[src/rtl/ifetch_queue.sv]
// Instruction fetch queue: issues sequential word fetches to IMEM under credit
// control, buffers returned words in order, and flushes/redirects on branch.
module ifetch_queue #(
   parameter int unsigned DEPTH      = 4,
   parameter logic [31:0] INITIAL_IA = 32'h0000_0000
) (
   input  logic        clk,
   input  logic        rst,
   input  logic        redirect_valid,
   input  logic [31:0] redirect_ia,
   output logic        req_valid,
   output logic [31:0] req_addr,
   input  logic        req_ready,
   input  logic        resp_valid,
   input  logic [31:0] resp_data,
   output logic        ir_valid,
   output logic [31:0] ir,
   output logic [31:0] ia_plus_4,
   input  logic        ir_ready,
   output logic        err
);

   localparam int unsigned AW = (DEPTH > 1) ? $clog2(DEPTH) : 1;
   localparam int unsigned CW = AW + 1;
   localparam logic [CW:0] DEPTH_EXT = (CW + 1)'(DEPTH);

   logic [31:0]   fetch_ia;
   logic [AW-1:0] head;
   logic [AW-1:0] tail;
   logic [AW-1:0] rq_wr;
   logic [AW-1:0] rq_rd;
   logic [CW-1:0] occupancy;
   logic [CW-1:0] outstanding;
   logic [CW-1:0] discard;

   logic [31:0] q_ir    [DEPTH];
   logic [31:0] q_iap4  [DEPTH];
   logic [31:0] rq_addr [DEPTH];

   logic        accept;
   logic        resp_ok;
   logic        spurious;
   logic        push;
   logic        pop;
   logic [CW:0] used;
   logic        unused_ia_lsbs;

   assign unused_ia_lsbs = ^redirect_ia[1:0];

   // Credit check, handshake decode and head presentation
   always_comb begin
      used      = {1'b0, occupancy} + {1'b0, outstanding};
      req_valid = (used < DEPTH_EXT) && !redirect_valid && !rst;
      req_addr  = fetch_ia;
      accept    = req_valid && req_ready;
      resp_ok   = resp_valid && (outstanding != '0);
      spurious  = resp_valid && (outstanding == '0);
      push      = resp_ok && (discard == '0) && !redirect_valid;
      ir_valid  = (occupancy != '0);
      pop       = ir_valid && ir_ready && !redirect_valid;
      ir        = ir_valid ? q_ir[head]   : '0;
      ia_plus_4 = ir_valid ? q_iap4[head] : '0;
   end

   // Control state; redirect flushes the queue but keeps in-flight requests tracked
   always_ff @(posedge clk or posedge rst) begin
      if (rst) begin
         fetch_ia    <= INITIAL_IA;
         head        <= '0;
         tail        <= '0;
         rq_wr       <= '0;
         rq_rd       <= '0;
         occupancy   <= '0;
         outstanding <= '0;
         discard     <= '0;
         err         <= 1'b0;
      end else begin
         if (spurious) err <= 1'b1;

         case ({accept, resp_ok})
            2'b10:   outstanding <= outstanding + CW'(1);
            2'b01:   outstanding <= outstanding - CW'(1);
            default: outstanding <= outstanding;
         endcase

         if (accept)  rq_wr <= rq_wr + AW'(1);
         if (resp_ok) rq_rd <= rq_rd + AW'(1);

         if (redirect_valid) begin
            fetch_ia  <= {redirect_ia[31:2], 2'b00};
            head      <= '0;
            tail      <= '0;
            occupancy <= '0;
            discard   <= outstanding - CW'(resp_ok);
         end else begin
            if (accept) fetch_ia <= fetch_ia + 32'd4;
            if (resp_ok && (discard != '0)) discard <= discard - CW'(1);
            if (push) tail <= tail + AW'(1);
            if (pop)  head <= head + AW'(1);
            case ({push, pop})
               2'b10:   occupancy <= occupancy + CW'(1);
               2'b01:   occupancy <= occupancy - CW'(1);
               default: occupancy <= occupancy;
            endcase
         end
      end
   end

   // Storage arrays; writes only happen with reset released
   always_ff @(posedge clk) begin
      if (push) begin
         q_ir[tail]   <= resp_data;
         q_iap4[tail] <= rq_addr[rq_rd] + 32'd4;
      end
      if (accept) rq_addr[rq_wr] <= fetch_ia;
   end

endmodule

[config.mk]
export PLATFORM = ihp-sg13g2
export DESIGN_NAME = ifetch_queue
export DESIGN_NICKNAME = d
export VERILOG_FILES = /design/src/rtl/ifetch_queue.sv
export SDC_FILE = /design/constraint.sdc
export NUM_CORES = 1
export LEC_CHECK = 0
export BUFFER_PORTS_ARGS = -buffer_cell sg13g2_buf_2
export CAP_MARGIN = 20
export CORE_MARGIN = 25
export CORE_UTILIZATION = 57
export DETAILED_ROUTE_END_ITERATION = 6
export GPL_TIMING_DRIVEN = 0
export PLACE_DENSITY = 0.79
export SLEW_MARGIN = 30
export SYNTH_ARGS = -nofsm -noshare
export SYNTH_HDL_FRONTEND = slang
export SYNTH_SLANG_ARGS = --single-unit
[constraint.sdc]
create_clock -name clk -period 2.26 [get_ports clk]
set_clock_uncertainty 0.2 [all_clocks]
set_input_delay 0.113 -clock clk [delete_from_list [all_inputs] [get_ports clk]]
set_output_delay 0.113 -clock clk [all_outputs]
set_load 0.02 [all_outputs]
# Yosys cells after proc, flatten, opt, wreduce, memory -nomap -nowiden
# Memory sizes are Yosys's and may differ from the RTL's.
# Index checks and enable logic that the tools add are counted.
# W data, S select, Z words.
# op_classes
n_reduce_logical	23
mux	17
n_addsub	13
n_eq_ne	4
order_cmp	1
# op_table
operator	count
$mux W32	4
$add A32 B3 Y32 const B	2
$pmux W3 S2	2
$reduce_bool A3 Y1	4
$logic_and A1 B1 Y1	10
$reduce_bool A2 Y1	5
$mux W3	3
$sub A3 B1 Y3 const B	3
$add A2 B1 Y2 const B	4
$mux W2	4
$add A3 B1 Y3 const B	2
$logic_not A3 Y1	2
$add A3 B3 Y4	1
$eq A2 B1 Y1 const B	2
$eq A2 B2 Y1 const B	2
$lt A4 B3 Y1 const B	1
$mux W1	4
$sub A3 B1 Y3	1
$logic_not A1 Y1	2
# word_totals
word_cells	70
output_inout_bits	99
memories	3
ramBits	384
regBits	50
# mem_list
memory	depth	word_bits	rd	rd_clocked_by_memory_dff	wr	line	rtl
q_iap4	4	32	1	0	1	37	logic [31:0] q_iap4 [DEPTH];
q_ir	4	32	1	0	1	36	logic [31:0] q_ir [DEPTH];
rq_addr	4	32	1	0	1	38	logic [31:0] rq_addr [DEPTH];

# Logic depth before layout (Yosys ltp)
# Gate-level depths: netlist of the first run.
# logic_depth
word_depth	7
depth_mapped	11
mapped_depth_nobuf	6

# Worst setup path after synthesis of the first run
# Ideal clock, no wire load.
# synth_timing
path_type	reg2reg
from	reg rq_rd[0]
to	mem q_iap4[3][30]
n_path_buf	4
path_slack_ps	467
period_less_slack_ps	1793
path_stages_with_launch	10
t_arrival_ps	1464
path_cell_list	dfrbpq_1 buf_8 buf_16 buf_4 mux4_1 nor4_2 buf_8 nand4_1 xor2_1 o21ai_1
# synth_via
elab_chain_len	2
# synth_rtl
element	line	rtl
start, declared	31	logic [AW-1:0] rq_rd;
start signal, assigned	87	if (resp_ok) rq_rd <= rq_rd + AW'(1);
$mem_v2 Z4 W32	-	
$add A32 B3 Y32	113	q_iap4[tail] <= rq_addr[rq_rd] + 32'd4;
end, declared	37	
# No other way between the ends.

# Worst setup path after layout of the first run
# Same ends and word-level chain as after synthesis.

==> run_summary.xml, run 1 <==
<?xml version="1.0" encoding="UTF-8"?>
<metrics>
  <group name="run_status">
    <metric name="status" unit="">completed</metric>
  </group>
  <group name="sta">
    <metric name="timing.slew.headroom" unit="">0.820</metric>
    <metric name="worstMarginPinSlew" unit="ns">0.450</metric>
    <metric name="setup_viol" unit="">0</metric>
    <metric name="max_freq" unit="GHz">0.460</metric>
    <metric name="worst_hold_slack" unit="ns">0.0514</metric>
    <metric name="setup_repair_after_global_routing_missed_its_margin" unit="">false</metric>
    <metric name="slew_violations" unit="">0</metric>
    <metric name="finalHoldViolations" unit="">0</metric>
    <metric name="post-route-period-util" unit="">0.962</metric>
    <metric name="fanout_violations" unit="">0</metric>
    <metric name="finalWorstPathRequiredPeriod" unit="ns">2.17</metric>
  </group>
  <group name="placement">
    <metric name="gp_congestion" unit="">0.554</metric>
    <metric name="half_perimeter_wire_length_of_the_detailed_placement_result" unit="um">57100</metric>
    <metric name="port-buffer-count" unit="">160</metric>
    <metric name="placed_area" unit="um2">40800</metric>
    <metric name="place_inst" unit="">2232</metric>
  </group>
  <group name="grt">
    <metric name="grt_pass1_wl" unit="um">113000</metric>
    <metric name="global_route.overflow_total" unit="">0</metric>
    <metric name="global_route_usage_sum" unit="">0.109</metric>
    <metric name="grt_antenna_before_repair" unit="">0</metric>
    <metric name="number_of_global_route_vias_before_repair" unit="">15000</metric>
    <metric name="largest_net_degree_at_the_start_of_global_routing" unit="">9</metric>
  </group>
  <group name="logic_synthesis">
    <metric name="top_cell_type_s_share_of_synthesized_area" unit="">0.568</metric>
    <metric name="ys_top_cells_by_area" unit="">sg13g2_dfrbpq_1 (57%), sg13g2_mux2_1 (13%), sg13g2_mux4_1 (9.8%)</metric>
    <metric name="synthCells" unit="">1589</metric>
    <metric name="synth_cell_type_count" unit="">33</metric>
    <metric name="portion_of_the_post_synthesis_area_used_by_sequential_elements" unit="">0.568</metric>
    <metric name="post_synth_instance_area" unit="um2">35900</metric>
    <metric name="synth.yosys.warnings" unit="">1</metric>
    <metric name="postSynth.topFlopCell" unit="">sg13g2_dfrbpq_1</metric>
    <metric name="yosysTopAreaCell" unit="">sg13g2_dfrbpq_1</metric>
    <metric name="synth_seq_cells" unit="">416</metric>
    <metric name="post_synth.cell_area_avg" unit="um2">22.6</metric>
    <metric name="synth.top_cells.by_count" unit="">sg13g2_dfrbpq_1 (416), sg13g2_mux2_1 (253), sg13g2_nand2_1 (139)</metric>
    <metric name="synth_most_common_cell" unit="">sg13g2_dfrbpq_1</metric>
  </group>
  <group name="power_and_ir_drop">
    <metric name="powerDensity" unit="nW/um2">590</metric>
    <metric name="p_int" unit="uW">20600</metric>
    <metric name="power.share.sequential" unit="">0.527</metric>
    <metric name="max-vdd-ir-drop" unit="V">0.00975</metric>
    <metric name="p_leak" unit="uW">1.38</metric>
    <metric name="power.total" unit="uW">26600</metric>
    <metric name="combPwrFrac" unit="">0.248</metric>
    <metric name="clockPowerShare" unit="">0.224</metric>
    <metric name="p_sw_frac" unit="">0.225</metric>
    <metric name="netSwitchingPower" unit="uW">6010</metric>
  </group>
  <group name="finish">
    <metric name="fin_cells" unit="">2383</metric>
    <metric name="syn_to_final_growth" unit="%">25.7</metric>
    <metric name="nNetsFinal" unit="">2451</metric>
    <metric name="finish.instance_area" unit="um2">45100</metric>
    <metric name="drive_gt1_frac" unit="">0.151</metric>
    <metric name="antennaDiodeCount" unit="">0</metric>
  </group>
  <group name="routing">
    <metric name="vias" unit="">14500</metric>
    <metric name="detail_route.wl_per_cell" unit="um">32.4</metric>
    <metric name="post-route-drc-count" unit="">0</metric>
    <metric name="avgViaCountPerCell" unit="">6.08</metric>
    <metric name="dr_iter_0_viols" unit="">800</metric>
    <metric name="antenna_left" unit="">0</metric>
    <metric name="drtPass1Iterations" unit="">4</metric>
    <metric name="detail_route.wirelength" unit="um">77200</metric>
  </group>
  <group name="clock_network">
    <metric name="ctsRootBufferMaster" unit="">sg13g2_buf_8</metric>
    <metric name="ctsLongestPathBuffers" unit="">3</metric>
    <metric name="clkLatencyLatePin" unit="ns">0.33</metric>
    <metric name="cts_num_sinks" unit="">416</metric>
    <metric name="tritoncts.num_buffers" unit="">61</metric>
    <metric name="h-tree-depth" unit="">3</metric>
    <metric name="cts_tree" unit="">built</metric>
    <metric name="worst_setup_hold_path_clk_slew" unit="ns">0.03</metric>
  </group>
  <group name="die">
    <metric name="design.die.area" unit="um2">90600</metric>
    <metric name="boundaryPins" unit="">169</metric>
    <metric name="die_width" unit="um">301</metric>
    <metric name="row_count" unit="">65</metric>
    <metric name="die-height" unit="um">301</metric>
    <metric name="tapCellCount" unit="">0</metric>
    <metric name="core-area" unit="um2">61400</metric>
    <metric name="floorplan.initialDensity" unit="">0.584</metric>
  </group>
  <group name="critical_path">
    <metric name="critPathLaunch" unit="">rq_rd[0]</metric>
    <metric name="critPathLaunchType" unit="">flip-flop</metric>
    <metric name="critical_path_class" unit="">reg -&gt; reg</metric>
    <metric name="worst-endpoint-required" unit="ns">2.26</metric>
    <metric name="cpPeakStageDelay" unit="ns">0.25</metric>
    <metric name="cp_data_arrival_time" unit="ns">2.18</metric>
    <metric name="end_kind" unit="">flip-flop</metric>
    <metric name="crit_slowest_cell" unit="">sg13g2_mux4_1</metric>
    <metric name="worstReg2RegStart" unit="">rq_rd[0]</metric>
    <metric name="timing.critical_path.mode_cell" unit="">sg13g2_buf_8</metric>
    <metric name="timing.critical_path.cells" unit="">buf_8, buf_16, buf_8, mux4_1, nand4_1, buf_2, nor4_2, buf_2, buf_8, buf_8, nand4_1, xor2_1, buf_2, o21ai_1</metric>
    <metric name="critPathMaxFanout" unit="">8</metric>
  </group>
  <group name="job">
    <metric name="drv.max_cap_violation_count" unit="">0</metric>
  </group>
  <group name="hold_path">
    <metric name="min_path_type" unit="">in -&gt; async</metric>
  </group>
</metrics>
## final cells by class
type	instances	area, um2
buffer	168	1510
clock buffer	65	2750
fill	2433	16300
inverter	30	163
multi-input combinational	972	13900
sequential	416	20400
tie	372	2700
timing repair buffer	360	3760
## cells by family (layout without fill, tap and decap cells)
family | count (synthesis) | after routing | share of synthesized area
simple gates | 382 | 382 | 0.0902
mux | 345 | 345 | 0.226
buf+inv | 199 | 623 | 0.0463
other cells | 2 | 372 | 0.000404
flops | 416 | 416 | 0.568
xor+xnor | 42 | 42 | 0.0170
compound gates | 203 | 203 | 0.0528
## flip-flops by register name, indices dropped and copies added (netlist names), 2 cells and up
signal and flops:
q_iap4 120, tail 2, q_ir 128, discard 3, outstanding 3, req_addr 30, head 2, rq_addr 120
rq_rd 2, rq_wr 2, occupancy 3
## cell usage in the layout, fill, tap and decap left out, types with 22 or more instances in the layout
cell / count
sg13g2_dfrbpq_1: 416
sg13g2_tiehi: 368
sg13g2_buf_2: 255
sg13g2_mux2_1: 253
sg13g2_buf_1: 173
sg13g2_nand2_1: 139
sg13g2_o21ai_1: 133
sg13g2_mux4_1: 92
sg13g2_and2_1: 73
sg13g2_dlygate4sd3_1: 66
sg13g2_nor2_1: 65
sg13g2_buf_16: 57
sg13g2_a21oi_1: 49
sg13g2_inv_1: 30
sg13g2_nand3_1: 30
sg13g2_xor2_1: 27
sg13g2_nand4_1: 26
sg13g2_buf_4: 22
## final timing paths
| kind | endpoint | slack, ns | depth (start not counted) |
|---|---|---|---|
| worst min-delay path | occupancy[1] | 0.05 | 3 |
| worst max-delay path | q_iap4[3][30] | 0.09 | 14 |
| min in group clk | q_iap4[1][6] | 0.08 | 2 |
| worst min register to register | q_iap4[1][6] | 0.08 | 2 |
| max in group asynchronous | req_addr[25] | 1.20 | 5 |
| worst max register to register | q_iap4[3][30] | 0.09 | 14 |
## metal layers
layer   global-route usage  share of wire  vias up  wire, um
Metal4             0.00590          0.044        3      3380
Metal3               0.166           0.42      375     32100
Metal5                   0        0.00031        -        24
Metal2               0.274           0.54     6872     41700
Metal1                   -              -     7235         -
## timing repair
item | in CTS | in global routing
setup buffers | 10 | 11
hold buffers | 66 | 0
endpoints found under the setup margin | 266 | 240
pin swaps | 3 | 4
hold endpoints to repair | 174 | 0
resized for setup | 48 | 32
## power groups by stage
stage / combinational (uW) / sequential, uW / clock [uW]
floorplan: 4620 / 13800 / 0
global placement: 5890 / 14000 / 0
detailed placement: 6230 / 14100 / 0
CTS: 6480 / 14000 / 5970
global route: 7150 / 14200 / 6230
finish: 6620 / 14000 / 5980
## through the flow
step | setup TNS [ns] | setup WS [ns] | util
floorplan | 0 | 0.467 | -
global placement | 0 | 0.0579 | 0.651
detailed placement | -83.29 | -0.893 | 0.665
CTS | 0 | 0.00178 | 0.731
global route | 0 | 0.000385 | 0.734
finish | 0 | 0.0853 | 0.734
## critical path: cells and delay by family (launching register included)
family	cells	cell delay, ns
AOI/OAI and AO/OA	1	0.09
xor gates and xnor gates	1	0.13
buffers and inverters	8	0.80
DFF	1	0.18
muxes	1	0.25
and+or+nand+nor	3	0.39
(Power assumes the default switching activity.)
==> run 2: changes to the inputs <==
--- a/config.mk
+++ b/config.mk
@@ -12,7 +12,7 @@
 export DETAILED_ROUTE_END_ITERATION = 6
 export GPL_TIMING_DRIVEN = 0
 export PLACE_DENSITY = 0.79
-export SLEW_MARGIN = 30
+export SLEW_MARGIN = 20
 export SYNTH_ARGS = -nofsm -noshare
 export SYNTH_HDL_FRONTEND = slang
 export SYNTH_SLANG_ARGS = --single-unit
==> constraint.sdc (replaced) <==
create_clock -name clk -period 2.26 [get_ports clk]
set_clock_uncertainty 0.2 [all_clocks]
set_input_delay 0.226 -clock clk [delete_from_list [all_inputs] [get_ports clk]]
set_output_delay 0.226 -clock clk [all_outputs]
set_load 0.02 [all_outputs]
==> run_summary.xml, run 2 (synthesis gave the netlist of run 1 again) <==
<?xml version="1.0" encoding="UTF-8"?>
<metrics>
  <group name="sta">
    <metric name="timing.slew.headroom" unit="">0.844</metric>
    <metric name="setup_viol" unit="">0</metric>
    <metric name="finalHoldViolations" unit="">0</metric>
    <metric name="slew_violations" unit="">0</metric>
    <metric name="max_freq" unit="GHz">0.464</metric>
    <metric name="finalWorstPathRequiredPeriod" unit="ns">2.16</metric>
    <metric name="fanout_violations" unit="">0</metric>
    <metric name="worstMarginPinSlew" unit="ns">0.392</metric>
    <metric name="post-route-period-util" unit="">0.954</metric>
  </group>
  <group name="routing">
    <metric name="dr_iter_0_viols" unit="">825</metric>
    <metric name="drtPass1Iterations" unit="">4</metric>
    <metric name="post-route-drc-count" unit="">0</metric>
    <metric name="detail_route.wl_per_cell" unit="um">32.3</metric>
    <metric name="antenna_left" unit="">0</metric>
    <metric name="detail_route.wirelength" unit="um">76900</metric>
    <metric name="vias" unit="">14400</metric>
    <metric name="avgViaCountPerCell" unit="">6.05</metric>
  </group>
  <group name="finish">
    <metric name="layout_common_cells" unit="">sg13g2_dfrbpq_1 (416), sg13g2_tiehi (368), sg13g2_buf_2 (265)</metric>
    <metric name="syn_to_final_growth" unit="%">25.7</metric>
    <metric name="largest_reg_flops" unit="">128</metric>
    <metric name="filler_cell_count" unit="">2426</metric>
    <metric name="finish.instance_area" unit="um2">45100</metric>
    <metric name="antennaDiodeCount" unit="">0</metric>
    <metric name="drive_gt1_frac" unit="">0.156</metric>
    <metric name="nNetsFinal" unit="">2447</metric>
    <metric name="largest-register" unit="">q_ir</metric>
    <metric name="fin_cells" unit="">2379</metric>
    <metric name="mostFrequentLayoutCell" unit="">sg13g2_dfrbpq_1</metric>
    <metric name="biggestRegsByFlops" unit="">q_ir x128, q_iap4 x120, rq_addr x120</metric>
  </group>
  <group name="placement">
    <metric name="port-buffer-count" unit="">160</metric>
    <metric name="placed_area" unit="um2">40800</metric>
    <metric name="half_perimeter_wire_length_of_the_detailed_placement_result" unit="um">57100</metric>
    <metric name="place_inst" unit="">2232</metric>
    <metric name="gp_congestion" unit="">0.554</metric>
  </group>
  <group name="die">
    <metric name="core-area" unit="um2">61400</metric>
    <metric name="floorplan.initialDensity" unit="">0.584</metric>
    <metric name="row_count" unit="">65</metric>
    <metric name="design.die.area" unit="um2">90600</metric>
    <metric name="tapCellCount" unit="">0</metric>
    <metric name="boundaryPins" unit="">169</metric>
    <metric name="die_width" unit="um">301</metric>
    <metric name="die-height" unit="um">301</metric>
  </group>
  <group name="clock_network">
    <metric name="clkLatencyLatePin" unit="ns">0.34</metric>
    <metric name="cts_num_sinks" unit="">416</metric>
    <metric name="h-tree-depth" unit="">3</metric>
    <metric name="ctsRootBufferMaster" unit="">sg13g2_buf_8</metric>
    <metric name="ctsLongestPathBuffers" unit="">3</metric>
    <metric name="cts_tree" unit="">built</metric>
    <metric name="worst_setup_hold_path_clk_slew" unit="ns">0.03</metric>
    <metric name="tritoncts.num_buffers" unit="">61</metric>
  </group>
  <group name="grt">
    <metric name="largest_net_degree_at_the_start_of_global_routing" unit="">9</metric>
    <metric name="global_route_usage_sum" unit="">0.109</metric>
    <metric name="number_of_global_route_vias_before_repair" unit="">15000</metric>
    <metric name="grt_pass1_wl" unit="um">113000</metric>
    <metric name="global_route.overflow_total" unit="">0</metric>
    <metric name="grt_antenna_before_repair" unit="">0</metric>
  </group>
  <group name="critical_path">
    <metric name="crit_slowest_cell" unit="">sg13g2_dlygate4sd3_1</metric>
    <metric name="timing.critical_path.mode_cell" unit="">sg13g2_buf_2</metric>
    <metric name="worst-endpoint-required" unit="ns">2.27</metric>
    <metric name="critical_path_class" unit="">in -&gt; reg</metric>
    <metric name="end_kind" unit="">flip-flop</metric>
    <metric name="timing.critical_path.cells" unit="">dlygate4sd3_1, buf_2, nand2b_2, nor4_2, buf_2, buf_2, nor2b_2, nor2b_1, buf_4, buf_4, buf_2, buf_4, mux2_1</metric>
    <metric name="cpPeakStageDelay" unit="ns">0.38</metric>
    <metric name="critPathMaxFanout" unit="">8</metric>
    <metric name="cp_data_arrival_time" unit="ns">2.17</metric>
    <metric name="critPathLaunchType" unit="">primary input</metric>
  </group>
  <group name="job">
    <metric name="drv.max_cap_violation_count" unit="">0</metric>
  </group>
  <group name="power_and_ir_drop">
    <metric name="max-vdd-ir-drop" unit="V">0.00973</metric>
    <metric name="p_leak" unit="uW">1.38</metric>
    <metric name="power.total" unit="uW">26700</metric>
    <metric name="powerDensity" unit="nW/um2">591</metric>
  </group>
  <group name="run_status">
    <metric name="status" unit="">completed</metric>
  </group>
  <group name="hold_path">
    <metric name="min_path_type" unit="">in -&gt; reg</metric>
  </group>
</metrics>
[run 2: changes by cell type in the layout (fill, tap and decap cells not counted), sizes merged]
| cell | before | now |
|---|---|---|
| buf | 527 | 525 |
| dlygate4sd3 | 66 | 64 |
[run 2: final cells by class]
class,instances,area (um2),share of cell area
Tie cell,372,2700,0.0598
Buffer,167,1500,0.0333
Inverter,30,163,0.00362
Timing Repair Buffer,357,3760,0.0833
Clock buffer,65,2750,0.0610
Sequential cell,416,20400,0.452
Multi-Input combinational cell,972,13900,0.307
[run 2: repair_timing]
action                                 CTS  global route
pin swaps                                4             3
endpoints found under the hold margin  163             0
resized for setup                       60            33
cloned                                   0             0
setup buffers                           11             9
setup endpoints to repair              278           225
hold buffers                            64             0
[run 2: stage by stage]
step,hold WS (ns),setup TNS [ns],setup slack (ns),utilization
after CTS,0.0363,0,0.00390,0.731
after global placement,0.0709,0,0.0579,0.651
after detailed placement,0.0758,-83.73,-0.893,0.665
after floorplan,0.0622,0,0.467,-
after global routing,0.0617,-0.0139,-0.00659,0.734
final,0.0809,0,0.103,0.734
[run 2: worst max-delay path: cells and delay by family]
kind | cells | cell delay [ns]
muxes | 1 | 0.19
buffers and inverters | 8 | 1.29
and+or+nand+nor | 4 | 0.45
[run 2: layer usage]
layer | up-vias | global-route usage | routed length (um) | part of all wire
Metal3 | 430 | 0.166 | 31900 | 0.42
Metal5 | - | 0 | 84 | 0.0011
Metal1 | 7225 | - | - | -
Metal4 | 8 | 0.00552 | 3330 | 0.043
Metal2 | 6734 | 0.275 | 41500 | 0.54
[run 2: power breakdown]
part / internal [uW] / switching, uW
logic: 3530 / 3100
registers: 13200 / 813
clock network: 3870 / 2120
total: 20600 / 6030
[run 2: final timing paths]
path	from	end	cells past startpoint	slack, ns
min	redirect_valid	req_addr[30]	5	0.08
min in group asynchronous	rst	occupancy[1]	3	0.17
max reg2reg	outstanding[1]	q_ir[0][7]	13	0.10
min reg2reg	q_iap4[1][6]	q_iap4[1][6]	2	0.08
max	resp_valid	q_ir[0][7]	13	0.10
max in group asynchronous	rst	req_addr[25]	5	1.10
==> run 3: changes to the inputs <==
--- a/config.mk
+++ b/config.mk
@@ -11,8 +11,9 @@
 export CORE_UTILIZATION = 57
 export DETAILED_ROUTE_END_ITERATION = 6
 export GPL_TIMING_DRIVEN = 0
-export PLACE_DENSITY = 0.79
+export PLACE_DENSITY = 0.8
 export SLEW_MARGIN = 20
 export SYNTH_ARGS = -nofsm -noshare
 export SYNTH_HDL_FRONTEND = slang
 export SYNTH_SLANG_ARGS = --single-unit
+export TNS_END_PERCENT = 5
==> run_summary.xml, run 3 (synthesis gave the netlist of run 1 again) <==
<?xml version="1.0" encoding="UTF-8"?>
<metrics>
  <group name="critical_path">
    <metric name="reg_to_reg_slack_setup" unit="ns">0.08</metric>
    <metric name="critPathLaunch" unit="">outstanding[0]</metric>
    <metric name="worst-endpoint-required" unit="ns">2.28</metric>
    <metric name="critical_path_class" unit="">reg -&gt; reg</metric>
    <metric name="end_kind" unit="">flip-flop</metric>
    <metric name="cp_data_arrival_time" unit="ns">2.20</metric>
    <metric name="critPathMaxFanout" unit="">8</metric>
    <metric name="ff2ff_path_depth" unit="">12</metric>
    <metric name="critPathLaunchType" unit="">flip-flop</metric>
    <metric name="worst_r2r_endpoint" unit="">rq_addr[3][20]</metric>
    <metric name="worstReg2RegStart" unit="">outstanding[0]</metric>
    <metric name="end_point_of_the_critical_path" unit="">rq_addr[3][20]</metric>
  </group>
  <group name="clock_network">
    <metric name="tritoncts.num_buffers" unit="">61</metric>
    <metric name="cts_tree" unit="">built</metric>
    <metric name="worst_setup_hold_path_clk_slew" unit="ns">0.03</metric>
    <metric name="h-tree-depth" unit="">3</metric>
    <metric name="cts_num_sinks" unit="">416</metric>
    <metric name="ctsRootBufferMaster" unit="">sg13g2_buf_8</metric>
    <metric name="clkLatencyLatePin" unit="ns">0.34</metric>
    <metric name="ctsLongestPathBuffers" unit="">3</metric>
  </group>
  <group name="power_and_ir_drop">
    <metric name="max-vdd-ir-drop" unit="V">0.0145</metric>
    <metric name="p_leak" unit="uW">1.37</metric>
    <metric name="clockPowerShare" unit="">0.224</metric>
    <metric name="power.share.sequential" unit="">0.527</metric>
    <metric name="powerDensity" unit="nW/um2">590</metric>
    <metric name="combPwrFrac" unit="">0.248</metric>
    <metric name="p_sw_frac" unit="">0.225</metric>
    <metric name="p_int" unit="uW">20600</metric>
    <metric name="netSwitchingPower" unit="uW">5980</metric>
  </group>
  <group name="finish">
    <metric name="filler_cell_count" unit="">2444</metric>
    <metric name="biggestRegsByFlops" unit="">q_ir x128, q_iap4 x120, rq_addr x120</metric>
    <metric name="nNetsFinal" unit="">2448</metric>
    <metric name="largest_reg_flops" unit="">128</metric>
    <metric name="mostFrequentLayoutCell" unit="">sg13g2_dfrbpq_1</metric>
    <metric name="multi_input_area" unit="um2">13900</metric>
    <metric name="drive_gt1_frac" unit="">0.154</metric>
    <metric name="regArea" unit="um2">20400</metric>
    <metric name="largest-register" unit="">q_ir</metric>
    <metric name="syn_to_final_growth" unit="%">25.8</metric>
    <metric name="layout_common_cells" unit="">sg13g2_dfrbpq_1 (416), sg13g2_tiehi (368), sg13g2_buf_2 (262)</metric>
    <metric name="antennaDiodeCount" unit="">0</metric>
  </group>
  <group name="die">
    <metric name="boundaryPins" unit="">169</metric>
    <metric name="floorplan.initialDensity" unit="">0.584</metric>
    <metric name="row_count" unit="">65</metric>
    <metric name="design.die.area" unit="um2">90600</metric>
    <metric name="die_width" unit="um">301</metric>
    <metric name="core-area" unit="um2">61400</metric>
    <metric name="tapCellCount" unit="">0</metric>
    <metric name="die-height" unit="um">301</metric>
  </group>
  <group name="routing">
    <metric name="post-route-drc-count" unit="">0</metric>
    <metric name="detail_route.wirelength" unit="um">76000</metric>
    <metric name="antenna_left" unit="">0</metric>
    <metric name="dr_wl_metal3" unit="um">31500</metric>
    <metric name="vias" unit="">14400</metric>
    <metric name="avgViaCountPerCell" unit="">6.06</metric>
    <metric name="dr_wl_metal4" unit="um">3360</metric>
    <metric name="drtPass1Iterations" unit="">5</metric>
    <metric name="routedLengthmetal2" unit="um">41100</metric>
    <metric name="detail_route.wl_per_cell" unit="um">31.9</metric>
    <metric name="dr_iter_0_viols" unit="">909</metric>
  </group>
  <group name="hold_path">
    <metric name="min_path_type" unit="">reg -&gt; reg</metric>
  </group>
  <group name="sta">
    <metric name="post-route-period-util" unit="">0.965</metric>
    <metric name="worstMarginPinSlew" unit="ns">0.440</metric>
    <metric name="setup_viol" unit="">0</metric>
    <metric name="worst_hold_slack" unit="ns">0.0836</metric>
    <metric name="setup_ws" unit="ns">0.0789</metric>
    <metric name="fanout_violations" unit="">0</metric>
    <metric name="setup_repair_after_global_routing_missed_its_margin" unit="">true</metric>
    <metric name="finalHoldViolations" unit="">0</metric>
    <metric name="totalNegativeSetupSlack" unit="ns">0</metric>
    <metric name="max_freq" unit="GHz">0.458</metric>
    <metric name="timing.slew.headroom" unit="">0.824</metric>
    <metric name="finalWorstPathRequiredPeriod" unit="ns">2.18</metric>
    <metric name="slew_violations" unit="">0</metric>
  </group>
  <group name="grt">
    <metric name="global_route.overflow_total" unit="">0</metric>
    <metric name="grt_pass1_wl" unit="um">112000</metric>
    <metric name="largest_net_degree_at_the_start_of_global_routing" unit="">9</metric>
    <metric name="global_route_usage_sum" unit="">0.107</metric>
    <metric name="number_of_global_route_vias_before_repair" unit="">14900</metric>
    <metric name="grt_antenna_before_repair" unit="">0</metric>
  </group>
  <group name="placement">
    <metric name="place_ws" unit="ns">-0.870</metric>
    <metric name="gp_congestion" unit="">0.554</metric>
    <metric name="port-buffer-count" unit="">160</metric>
    <metric name="half_perimeter_wire_length_of_the_detailed_placement_result" unit="um">57300</metric>
  </group>
  <group name="run_status">
    <metric name="status" unit="">completed</metric>
  </group>
  <group name="job">
    <metric name="drv.max_cap_violation_count" unit="">0</metric>
  </group>
</metrics>
[run 3: how the worst min path moves through the flow]
stage                   start             to  slack, ns  depth (start not counted)
3_3_place_gp    q_iap4[2][20]  q_iap4[2][20]       0.07                          2
3_5_place_dp    q_iap4[2][24]  q_iap4[2][24]       0.08                          2
5_1_grt        redirect_valid   req_addr[30]       0.07                          5
2_1_floorplan   q_iap4[1][10]  q_iap4[1][10]       0.06                          2
6_report        q_iap4[3][22]  q_iap4[3][22]       0.08                          2
4_1_cts        redirect_valid   req_addr[30]       0.05                          5
[run 3: what timing repair did]
action / 4_1_cts / 5_1_grt
hold buffers: 64 / 0
setup endpoints to repair: 289 / 295
setup buffers: 11 / 8
pin swaps: 2 / 2
hold endpoints to repair: 163 / 0
gates resized for setup: 58 / 35
[run 3: area by class of cell]
cell class / count / share of cell area
Sequential cell: 416 / 0.451
Multi-Input combinational cell: 972 / 0.307
Timing Repair Buffer: 356 / 0.0834
Clock buffer: 65 / 0.0610
Tie cell: 372 / 0.0598
Buffer: 169 / 0.0337
Inverter: 30 / 0.00362
[run 3: power by group through the flow]
stage                     sequential, uW  clock [uW]  combinational [uW]
after CTS                          14000        5980                6520
after floorplan                    13800           0                4620
after detailed placement           14100           0                6230
final                              14000        5970                6610
after global placement             14000           0                5890
after global routing               14200        6220                7120
[run 3: layer usage]
layer | vias to the layer above | track usage | part of all wire
Metal4 | 2 | 0.00652 | 0.044
Metal1 | 7231 | - | -
Metal5 | - | 0 | 0.00021
Metal2 | 6752 | 0.278 | 0.54
Metal3 | 445 | 0.158 | 0.41
[run 3: through the flow]
step | utilization | cell area (um2) | power (uW) | cells
3_5_place_dp | 0.665 | 40800 | 20300 | 2232
2_1_floorplan | - | 38600 | 18400 | 1959
5_1_grt | 0.735 | 45100 | 27500 | 2380
6_report | 0.735 | 45100 | 26600 | 2380
4_1_cts | 0.731 | 44900 | 26500 | 2372
3_3_place_gp | 0.651 | 40000 | 19900 | 2119
[run 3: critical path: stages, from the launching register on]
cell and delay, ns:
sg13g2_dfrbpq_1 0.17, sg13g2_buf_4 0.08, sg13g2_buf_2 0.11, sg13g2_a22oi_1 0.12, sg13g2_o21ai_1 0.17, sg13g2_nor2_1 0.09
sg13g2_buf_2 0.14, sg13g2_nand2_1 0.13, sg13g2_nor2_1 0.08, sg13g2_buf_1 0.14, sg13g2_buf_2 0.14, sg13g2_buf_1 0.28
sg13g2_mux2_1 0.23
